**src/rtl/int_ack_sequencer.sv**
```systemverilog
// int_ack_sequencer
//   Priority resolver and INTA sequencer for an 8259-style PIC. Picks the
//   highest-priority unmasked request that outranks everything in service,
//   raises INT, and runs the two-pulse acknowledge: ISR set / IRR clear on
//   pulse 1, vector on the bus during pulse 2, end-of-ack pulse at its end.
//
// Ports
//   clk, reset               system clock, synchronous active-high reset
//   init                     ICW1 write: same as reset except the gap timer
//   irr, int_mask            request register and OCW1 mask (1 = masked)
//   priority_rotate          lowest-priority level (7 = IR0 highest)
//   auto_eoi                 clear the acknowledged ISR bit at end of pulse 2
//   vector_base              ICW2 T7..T3
//   eoi                      ISR clear bits
//   int_ack                  INTA, high during each pulse
//   INT                      interrupt request to the CPU
//   vector_out, vector_oe    {vector_base, level} and its bus enable
//   clear_IRR                one-cycle one-hot IRR clear
//   in_service_reg           ISR
//   highest_level_in_service one-hot highest-priority ISR bit
//   acknowledge_interrupt    one-hot level being acknowledged (0 = spurious)
//   end_of_ack_seq           one-cycle pulse at the end of INTA pulse 2
//
// state | meaning
// ------+-----------------------------------------------------------
// IDLE  | no request outstanding
// PEND  | INT raised, waiting for INTA pulse 1
// ACK1  | pulse 1 seen, level latched, waiting for its falling edge
// GAP   | between pulses, gap timer running
// ACK2  | pulse 2, vector driven, waiting for its falling edge

module int_ack_sequencer #(
  parameter int unsigned TIMEOUT = 64
) (
  input  logic       clk,
  input  logic       reset,
  input  logic       init,
  input  logic [7:0] irr,
  input  logic [7:0] int_mask,
  input  logic [2:0] priority_rotate,
  input  logic       auto_eoi,
  input  logic [4:0] vector_base,
  input  logic [7:0] eoi,
  input  logic       int_ack,
  output logic       INT,
  output logic [7:0] vector_out,
  output logic       vector_oe,
  output logic [7:0] clear_IRR,
  output logic [7:0] in_service_reg,
  output logic [7:0] highest_level_in_service,
  output logic [7:0] acknowledge_interrupt,
  output logic       end_of_ack_seq
);

  typedef enum logic [2:0] {
    S_IDLE,
    S_PEND,
    S_ACK1,
    S_GAP,
    S_ACK2
  } state_t;

  localparam logic [7:0] TIMER_LOAD = 8'(TIMEOUT);

  // Priority-ordered view: bit 0 holds the highest-priority level,
  // i.e. level (priority_rotate + 1) mod 8. The shift is 1..8, and a
  // shift of 8 on the doubled vector is the identity rotation.
  function automatic logic [7:0] to_pri(input logic [7:0] v, input logic [3:0] sh);
    logic [15:0] t;
    t = {v, v} >> sh;
    return t[7:0];
  endfunction

  function automatic logic [7:0] from_pri(input logic [7:0] v, input logic [3:0] sh);
    logic [15:0] t;
    t = {v, v} << sh;
    return t[15:8];
  endfunction

  function automatic logic [7:0] lowest_one(input logic [7:0] v);
    return v & (~v + 8'd1);
  endfunction

  function automatic logic [2:0] encode(input logic [7:0] v);
    logic [2:0] lvl;
    lvl = 3'd0;
    for (int i = 0; i < 8; i++) begin
      if (v[i]) lvl = 3'(i);
    end
    return lvl;
  endfunction

  state_t     state_q, state_d;
  logic       inta_q, inta_d;
  logic       int_q, int_d;
  logic [7:0] ack_int_q, ack_int_d;
  logic [7:0] clr_q, clr_d;
  logic       oe_q, oe_d;
  logic [7:0] vec_q, vec_d;
  logic       eoa_q, eoa_d;
  logic [7:0] isr_q, isr_d;
  logic [7:0] timer_q, timer_d;

  logic       rise, fall;
  logic [3:0] rot_sh;
  logic [7:0] cand_p, isr_top_p, win_p, winner;
  logic [7:0] set_bit, aeoi_clr;

  assign rot_sh    = {1'b0, priority_rotate} + 4'd1;
  assign cand_p    = to_pri(irr & ~int_mask, rot_sh);
  assign isr_top_p = lowest_one(to_pri(isr_q, rot_sh));
  // isr_top_p - 1 selects every strictly higher level; it wraps to all
  // ones when nothing is in service.
  assign win_p     = lowest_one(cand_p & (isr_top_p - 8'd1));
  assign winner    = from_pri(win_p, rot_sh);

  assign highest_level_in_service = from_pri(isr_top_p, rot_sh);

  assign rise = int_ack & ~inta_q;
  assign fall = ~int_ack & inta_q;

  always_comb begin
    state_d   = state_q;
    inta_d    = int_ack;
    int_d     = int_q;
    // The acknowledged level stays visible during the end-of-ack pulse.
    ack_int_d = eoa_q ? 8'h00 : ack_int_q;
    clr_d     = 8'h00;
    oe_d      = oe_q;
    vec_d     = vec_q;
    eoa_d     = 1'b0;
    timer_d   = timer_q;
    set_bit   = 8'h00;
    aeoi_clr  = 8'h00;

    case (state_q)
      S_IDLE: begin
        if (rise) begin
          // INTA without INT: acknowledge as spurious.
          ack_int_d = 8'h00;
          int_d     = 1'b0;
          state_d   = S_ACK1;
        end else if (winner != 8'h00) begin
          int_d   = 1'b1;
          state_d = S_PEND;
        end
      end
      S_PEND: begin
        if (rise) begin
          ack_int_d = winner;
          set_bit   = winner;
          clr_d     = winner;
          int_d     = 1'b0;
          state_d   = S_ACK1;
        end else if (winner == 8'h00) begin
          int_d   = 1'b0;
          state_d = S_IDLE;
        end
      end
      S_ACK1: begin
        if (fall) begin
          timer_d = TIMER_LOAD;
          state_d = S_GAP;
        end
      end
      S_GAP: begin
        if (rise) begin
          oe_d    = 1'b1;
          vec_d   = {vector_base, (ack_int_q != 8'h00) ? encode(ack_int_q) : 3'b111};
          timer_d = 8'h00;
          state_d = S_ACK2;
        end else if (timer_q <= 8'd1) begin
          ack_int_d = 8'h00;
          timer_d   = 8'h00;
          state_d   = S_IDLE;
        end else begin
          timer_d = timer_q - 8'd1;
        end
      end
      S_ACK2: begin
        if (fall) begin
          oe_d    = 1'b0;
          vec_d   = 8'h00;
          eoa_d   = 1'b1;
          if (auto_eoi) aeoi_clr = ack_int_q;
          state_d = S_IDLE;
        end
      end
      default: state_d = S_IDLE;
    endcase

    // Set wins over a same-cycle eoi on the same bit.
    isr_d = (isr_q & ~eoi & ~aeoi_clr) | set_bit;

    // init leaves the gap timer alone; it is reloaded on every pulse-1 fall.
    if (init) begin
      state_d   = S_IDLE;
      int_d     = 1'b0;
      ack_int_d = 8'h00;
      clr_d     = 8'h00;
      oe_d      = 1'b0;
      vec_d     = 8'h00;
      eoa_d     = 1'b0;
      isr_d     = 8'h00;
    end
  end

  always_ff @(posedge clk) begin
    if (reset) begin
      state_q   <= S_IDLE;
      inta_q    <= 1'b0;
      int_q     <= 1'b0;
      ack_int_q <= 8'h00;
      clr_q     <= 8'h00;
      oe_q      <= 1'b0;
      vec_q     <= 8'h00;
      eoa_q     <= 1'b0;
      isr_q     <= 8'h00;
      timer_q   <= 8'h00;
    end else begin
      state_q   <= state_d;
      inta_q    <= inta_d;
      int_q     <= int_d;
      ack_int_q <= ack_int_d;
      clr_q     <= clr_d;
      oe_q      <= oe_d;
      vec_q     <= vec_d;
      eoa_q     <= eoa_d;
      isr_q     <= isr_d;
      timer_q   <= timer_d;
    end
  end

  assign INT                   = int_q;
  assign vector_out            = vec_q;
  assign vector_oe             = oe_q;
  assign clear_IRR             = clr_q;
  assign in_service_reg        = isr_q;
  assign acknowledge_interrupt = ack_int_q;
  assign end_of_ack_seq        = eoa_q;

endmodule
```
**config.mk**
```make
export PLATFORM = ihp-sg13g2
export DESIGN_NAME = int_ack_sequencer
export DESIGN_NICKNAME = d
export VERILOG_FILES = /design/src/rtl/int_ack_sequencer.sv
export SDC_FILE = /design/constraint.sdc
export NUM_CORES = 1
export LEC_CHECK = 0
export ABC_AREA = 1
export BUFFER_PORTS_ARGS = -buffer_cell sg13g2_buf_2
export CAP_MARGIN = 20
export CORE_ASPECT_RATIO = 1.25
export CORE_MARGIN = 20
export CORE_UTILIZATION = 50
export DETAILED_ROUTE_END_ITERATION = 7
export PLACE_DENSITY_LB_ADDON = 0.2
export SETUP_SLACK_MARGIN = 0.1
export SLEW_MARGIN = 20
export SYNTH_ARGS = -nofsm -noshare
export SYNTH_HDL_FRONTEND = slang
export SYNTH_SLANG_ARGS = --single-unit
```
**constraint.sdc**
```tcl
create_clock -name clk -period 3 [get_ports clk]
set_clock_uncertainty 0.15 [all_clocks]
set_input_delay 0.45 -clock clk [delete_from_list [all_inputs] [get_ports clk]]
set_output_delay 0.45 -clock clk [all_outputs]
set_load 0.03 [all_outputs]
```
==> results of run 1 <==
per-stage QoR:
stage	setup slack, ns	total power, mW	area [sq um]	hold WS (ns)	utilization, %
floorplan	0.610	1.12	7180	0.105	-
detailed placement	0.120	1.19	7770	0.121	59.8
global route	0.0820	1.50	8000	0.156	61.6
global placement	0.215	1.18	7770	0.121	59.8
finish	0.205	1.43	8000	0.130	61.6
CTS	0.155	1.43	7910	0.135	60.9
cell type report:
| cell class | instances | area [sq um] |
|---|---|---|
| Timing Repair Buffer | 118 | 1010 |
| Sequential cell | 47 | 2300 |
| Fill cell | 771 | 4990 |
| Clock inverter | 1 | 5.44 |
| Inverter | 52 | 321 |
| Clock buffer | 9 | 131 |
| Tie cell | 47 | 341 |
| Multi-Input combinational cell | 435 | 3890 |
metal layers:
metal   part of all wire, %  vias up  track usage (%)
Metal5                0.082        -                0
Metal4                  5.6        2            0.516
Metal3                   36      142             10.1
Metal2                   58     1762             24.4
Metal1                    -     2119                -
synth_stat cells, types with 2 or more instances:
master | instances | area share [%]
a22oi_1 | 7 | 1.1
nand3b_1 | 10 | 1.9
nand3_1 | 86 | 11
nor2_2 | 5 | 0.80
and2_1 | 6 | 0.80
buf_16 | 2 | 1.3
dfrbpq_1 | 47 | 34
nor3_1 | 13 | 1.7
inv_2 | 2 | 0.21
buf_4 | 2 | 0.42
nor2_1 | 57 | 6.0
inv_1 | 48 | 3.8
nor2b_2 | 4 | 0.74
nor2b_1 | 13 | 1.7
a21oi_1 | 32 | 4.2
a21o_1 | 3 | 0.56
o21ai_1 | 38 | 5.0
nand2_1 | 109 | 12
nand2b_1 | 6 | 0.80
mux2_1 | 6 | 1.6
buf_1 | 9 | 0.95
buf_8 | 4 | 1.4
nor4_1 | 3 | 0.48
buf_2 | 6 | 0.80
a21oi_2 | 3 | 0.64
nand2_2 | 30 | 4.8
path summary, 6_finish.rpt:
| kind | from | to | slack, ns | cells past startpoint |
|---|---|---|---|---|
| worst max-delay path | priority_rotate[0] | highest_level_in_service[7] | 0.20 | 19 |
| worst min-delay path | timer_q[7]$_SDFFE_PP0P_ | timer_q[7]$_SDFFE_PP0P_ | 0.13 | 2 |
| worst max register to register | in_service_reg[0]$_SDFF_PP0_ | state_q[0]$_SDFFE_PP0P_ | 0.64 | 23 |
| worst min register to register | timer_q[7]$_SDFFE_PP0P_ | timer_q[7]$_SDFFE_PP0P_ | 0.13 | 2 |
power breakdown:
part	switching, mW	internal [mW]	total (mW)
Sequential	0.00620	0.861	0.867
Combinational	0.204	0.118	0.321
Clock	0.132	0.111	0.243
Total	0.342	1.09	1.43
cells in the final DEF, fill, tap and decap left out, drive strengths merged, types with 10 or more instances in the layout:
cell	n
nand2	139
nor3	13
buf	127
nor2b	17
a21oi	35
nand3	86
dfrbpq	47
tiehi	47
inv	53
nor2	62
nand3b	10
o21ai	38
timing repair:
action | in CTS | in global routing
resized for setup | 0 | 5
setup buffers | 0 | 10
setup endpoints to repair | 0 | 8
logic make-up (layout without fill, tap and decap cells):
kind of cell	count (synthesis)	in the layout	share of synthesized area, %
buffers and inverters	75	180	9.57
xor gates and xnor gates	2	2	0.424
AOI/OAI and AO/OA	83	83	11.6
DFF	47	47	33.6
other	1	47	0.106
and+or+nand+nor	344	344	43.1
muxes	6	6	1.59
critical path: cells and delay by family:
| kind | cells | cell delay (ns) |
|---|---|---|
| AOI/OAI and AO/OA | 3 | 0.24 |
| buffers and inverters | 5 | 0.58 |
| and+or+nand+nor | 11 | 0.90 |
==> results_dict.tcl, run 1 <==
set metrics [dict create \
    status "completed" \
    drv_fanout 0 \
    grt_max_degree 9 \
    antenna_cells 0 \
    htree_num_levels 3 \
    hp-class "reg2reg" \
    tightest_slew_ns 0.573 \
    synth_cell_types 33 \
    cts_made_buffers 9 \
    clk_latency_ns 0.23 \
    fmax_mhz 358 \
    crit_arrival_ns 2.20 \
    vias 4025 \
    syn_inst 558 \
    worst_ep_required_time_ns 2.40 \
    rows 33 \
    slowest_delay_ns 0.15 \
    wl_metal2_um 8510 \
    initial_core_util_pct 52.7 \
    place_hpwl_um 12300 \
    rsz0062_at_grt "no" \
    gr-total-overflow 0 \
    yosysWarnings 1 \
    endpoint_kind "output pin" \
    drcViolationCount 0 \
    grt_pass1_vias 3793 \
    tap_cells 0 \
    grt_antenna_before_repair 0 \
    yosysSeqAreaShare_pct 33.6 \
    synth-seq-cells 47 \
    drive_gt1_share_pct 19.7 \
    clkSlewWorstSetupHoldPaths_ns 0.05 \
    drv_slew 0 \
    synth_area_per_cell_sq_um 12.3 \
    io_buffer_count 79 \
    die_h_um 171 \
    syn-cell-area_sq_mm 0.00684 \
    p_leak_nw 336 \
    grt_pass1_wl_um 23500 \
    antenna_left 0 \
    hold_violations 0 \
    metal3_length_um 5330 \
    start_kind "input port" \
    die_w_um 145 \
    final_cells 709 \
    fin_tns_setup_ns 0 \
    grt_usage_pct 8.23 \
    cts_tree "built" \
    clock-root-buffer "buf_4" \
    wl_per_cell_um 20.7 \
    placedCellCount 689 \
    powerDensity_mw_per_mm2 179 \
    routed_wl_um 14700 \
    io_pins 80 \
    gp_congestion 0.534 \
    via_per_inst 5.68 \
    worstPathMaxFanout 8 \
    cp_slowest_cell "nand3b_1" \
    drv_cap 0 \
    final_nets 747 \
    wl_metal4_um 815 \
    die-area_sq_mm 0.0247 \
    cts_hold_buf 0 \
    slew_headroom_pct 77.1 \
    drtIter0Drc 242 \
    fin_crit_ns 2.80 \
    path_cells "buf_2, buf_4, buf_1, nand2_2, nand3_1, nand3_1, nand2_2, nor2_2, nand2_2, nor2b_2, nand3b_1, buf_2, nand2b_1, nand2_1, o21ai_1, nand2_1, o21ai_1, a21oi_1, buf_2" \
    dr.pass1.iters 5 \
    synthFlopType "dfrbpq_1" \
    criticalPathCategory "in2out" \
    ctsLongestPathBuffers 2 \
    cts_sinks 47 \
    setup_violations 0 \
    core_sq_mm 0.0130 \
    ir_worst_vdd_v 0.00166 \
    area_growth_syn_to_layout_pct 16.9 \
    post-route-period-util_pct 93.2 \
]
No activity file was read; power rests on OpenSTA's default activity.
==> run 2, diff against run 1 <==
--- a/config.mk
+++ b/config.mk
@@ -9,3 +9,3 @@
 export BUFFER_PORTS_ARGS = -buffer_cell sg13g2_buf_2
-export CAP_MARGIN = 20
+export CAP_MARGIN = 15
 export CORE_ASPECT_RATIO = 1.25
==> constraint.sdc (replaced) <==
create_clock -name clk -period 3 [get_ports clk]
set_clock_uncertainty 0.15 [all_clocks]
set_input_delay 0.15 -clock clk [delete_from_list [all_inputs] [get_ports clk]]
set_output_delay 0.15 -clock clk [all_outputs]
set_load 0.03 [all_outputs]
==> results_dict.tcl, run 2 (synthesis gave the netlist of run 1 again) <==
set metrics [dict create \
    status "completed" \
    cp.depth 25 \
    via_per_inst 5.71 \
    timing.critical_path.from "priority_rotate[0]" \
    p_sw_mw 0.339 \
    utilization_pct 62.8 \
    post_cts_resize_count 0 \
    clk_latency_ns 0.22 \
    antenna_left 0 \
    die_w_um 145 \
    ctsLongestPathBuffers 2 \
    cts_tree "built" \
    endpoint_kind "flop" \
    hold_violations 0 \
    drtIter0Drc 300 \
    clkSlewWorstSetupHoldPaths_ns 0.05 \
    final_cell_mix "109 x nand2_1, 86 x nand3_1, 79 x buf_2, 57 x nor2_1, 49 x inv_1" \
    cts_made_buffers 9 \
    slowest_delay_ns 0.19 \
    layout_commonest_cell "nand2_1" \
    rsz0062_at_grt "no" \
    r2r-start "in_service_reg[3]$_SDFF_PP0_" \
    die_h_um 171 \
    grtUsagemetal4_pct 0.268 \
    gp_congestion 0.533 \
    p_sw_share_pct 23.6 \
    hold_ws_ns 0.133 \
    drv_slew 0 \
    core_sq_mm 0.0130 \
    gr-total-overflow 0 \
    drive_gt1_share_pct 18.9 \
    grt_pass1_vias 3863 \
    reg2reg_depth 22 \
    place_hpwl_um 12600 \
    hp-class "reg2reg" \
    tightest_slew_ns 0.538 \
    drv_fanout 0 \
    fin_tns_setup_ns 0 \
    p_seq_share_pct 60.4 \
    wl_per_cell_um 20.8 \
    cp-endpoint "state_q[0]$_SDFFE_PP0P_" \
    pwr-share-clk_pct 16.8 \
    setup_violations 0 \
    p_leak_nw 334 \
    initial_core_util_pct 52.7 \
    io_pins 80 \
    placed_area_sq_mm 0.00776 \
    antenna_cells 0 \
    finalPower_mw 1.44 \
    final_nets 752 \
    drv_cap 0 \
    worst_ep_required_time_ns 2.95 \
    criticalPathCategory "in2reg" \
    r2r_slack_ns 0.61 \
    cp_common_cell "nand2_2" \
    final_cells 714 \
    busiest_layer "Metal2" \
    drcViolationCount 0 \
    area_growth_syn_to_layout_pct 19.2 \
    rows 33 \
    crit_arrival_ns 2.36 \
    io_buffer_count 79 \
    cp_slowest_cell "nand3b_1" \
    start_kind "input port" \
    powerDensity_mw_per_mm2 176 \
    htree_num_levels 3 \
    grtUsagemetal2_pct 25.4 \
    placedCellCount 688 \
    slew_headroom_pct 78.6 \
    rr_endpoint "state_q[0]$_SDFFE_PP0P_" \
    fin_crit_ns 2.41 \
    dr.pass1.iters 4 \
    tap_cells 0 \
    p_int_mw 1.10 \
    critPathTopFamily "simple AND/OR/NAND/NOR gates" \
    fin_area_sq_mm 0.00816 \
    grt_pass1_wl_um 24200 \
    routed_wl_um 14900 \
    worstPathMaxFanout 8 \
    ir_worst_vdd_v 0.00243 \
    grt_max_degree 9 \
    grt_usage_pct 8.41 \
    cts_sinks 47 \
    use_metal3_pct 10.2 \
    combPwrFrac_pct 22.8 \
    cp_num_buf_inv 3 \
    die-area_sq_mm 0.0247 \
    dp_slack_ns 0.402 \
    grt_antenna_before_repair 0 \
    setup_ws_ns 0.590 \
    clock-root-buffer "buf_4" \
    post-route-period-util_pct 80.3 \
    fmax_mhz 415 \
    vias 4080 \
]
-- run 2: final cells by class --
cell class                 count  area [sq um]
clock buffer                   9           131
clock inverter                 1          5.44
fill                         749          4830
inverter                      52           321
multi-input combinational    435          3880
sequential                    47          2300
tie                           47           341
timing repair buffer         123          1180
-- run 2: metal layers --
layer	wire length [um]	up-vias
Metal1	-	2138
Metal4	826	0
Metal2	8730	1796
Metal3	5320	146
Metal5	0	-
-- run 2: worst min-delay path by stage --
stage	start	end	slack (ns)	cells after the start
after floorplan	int_ack	inta_q$_SDFF_PP0_	0.10	2
after global placement	timer_q[7]$_SDFFE_PP0P_	timer_q[7]$_SDFFE_PP0P_	0.12	2
after detailed placement	timer_q[7]$_SDFFE_PP0P_	timer_q[7]$_SDFFE_PP0P_	0.13	2
after CTS	init	state_q[1]$_SDFFE_PP0P_	0.13	5
after global routing	init	state_q[1]$_SDFFE_PP0P_	0.14	5
final	timer_q[7]$_SDFFE_PP0P_	timer_q[7]$_SDFFE_PP0P_	0.13	2
-- run 2: what timing repair did --
| item | CTS | global route |
|---|---|---|
| endpoints found under the setup margin | 0 | 0 |
| hold buffers | 16 | 0 |
| setup buffers | 0 | 0 |
| hold endpoints to repair | 19 | 0 |
-- run 2: power groups by stage --
stage / sequential (mW) / clock [mW] / combinational (mW)
after CTS: 0.867 / 0.248 / 0.325
after detailed placement: 0.879 / 0 / 0.311
after global routing: 0.867 / 0.268 / 0.364
after floorplan: 0.880 / 0 / 0.241
after global placement: 0.878 / 0 / 0.302
final: 0.867 / 0.241 / 0.328
-- run 2: worst min-delay path: cells and delay by family, from the launching register on --
family,cells,cell delay (ns)
flip-flops,1,0.19
buffers and inverters,1,0.03
AND/OR/NAND/NOR,1,0.03
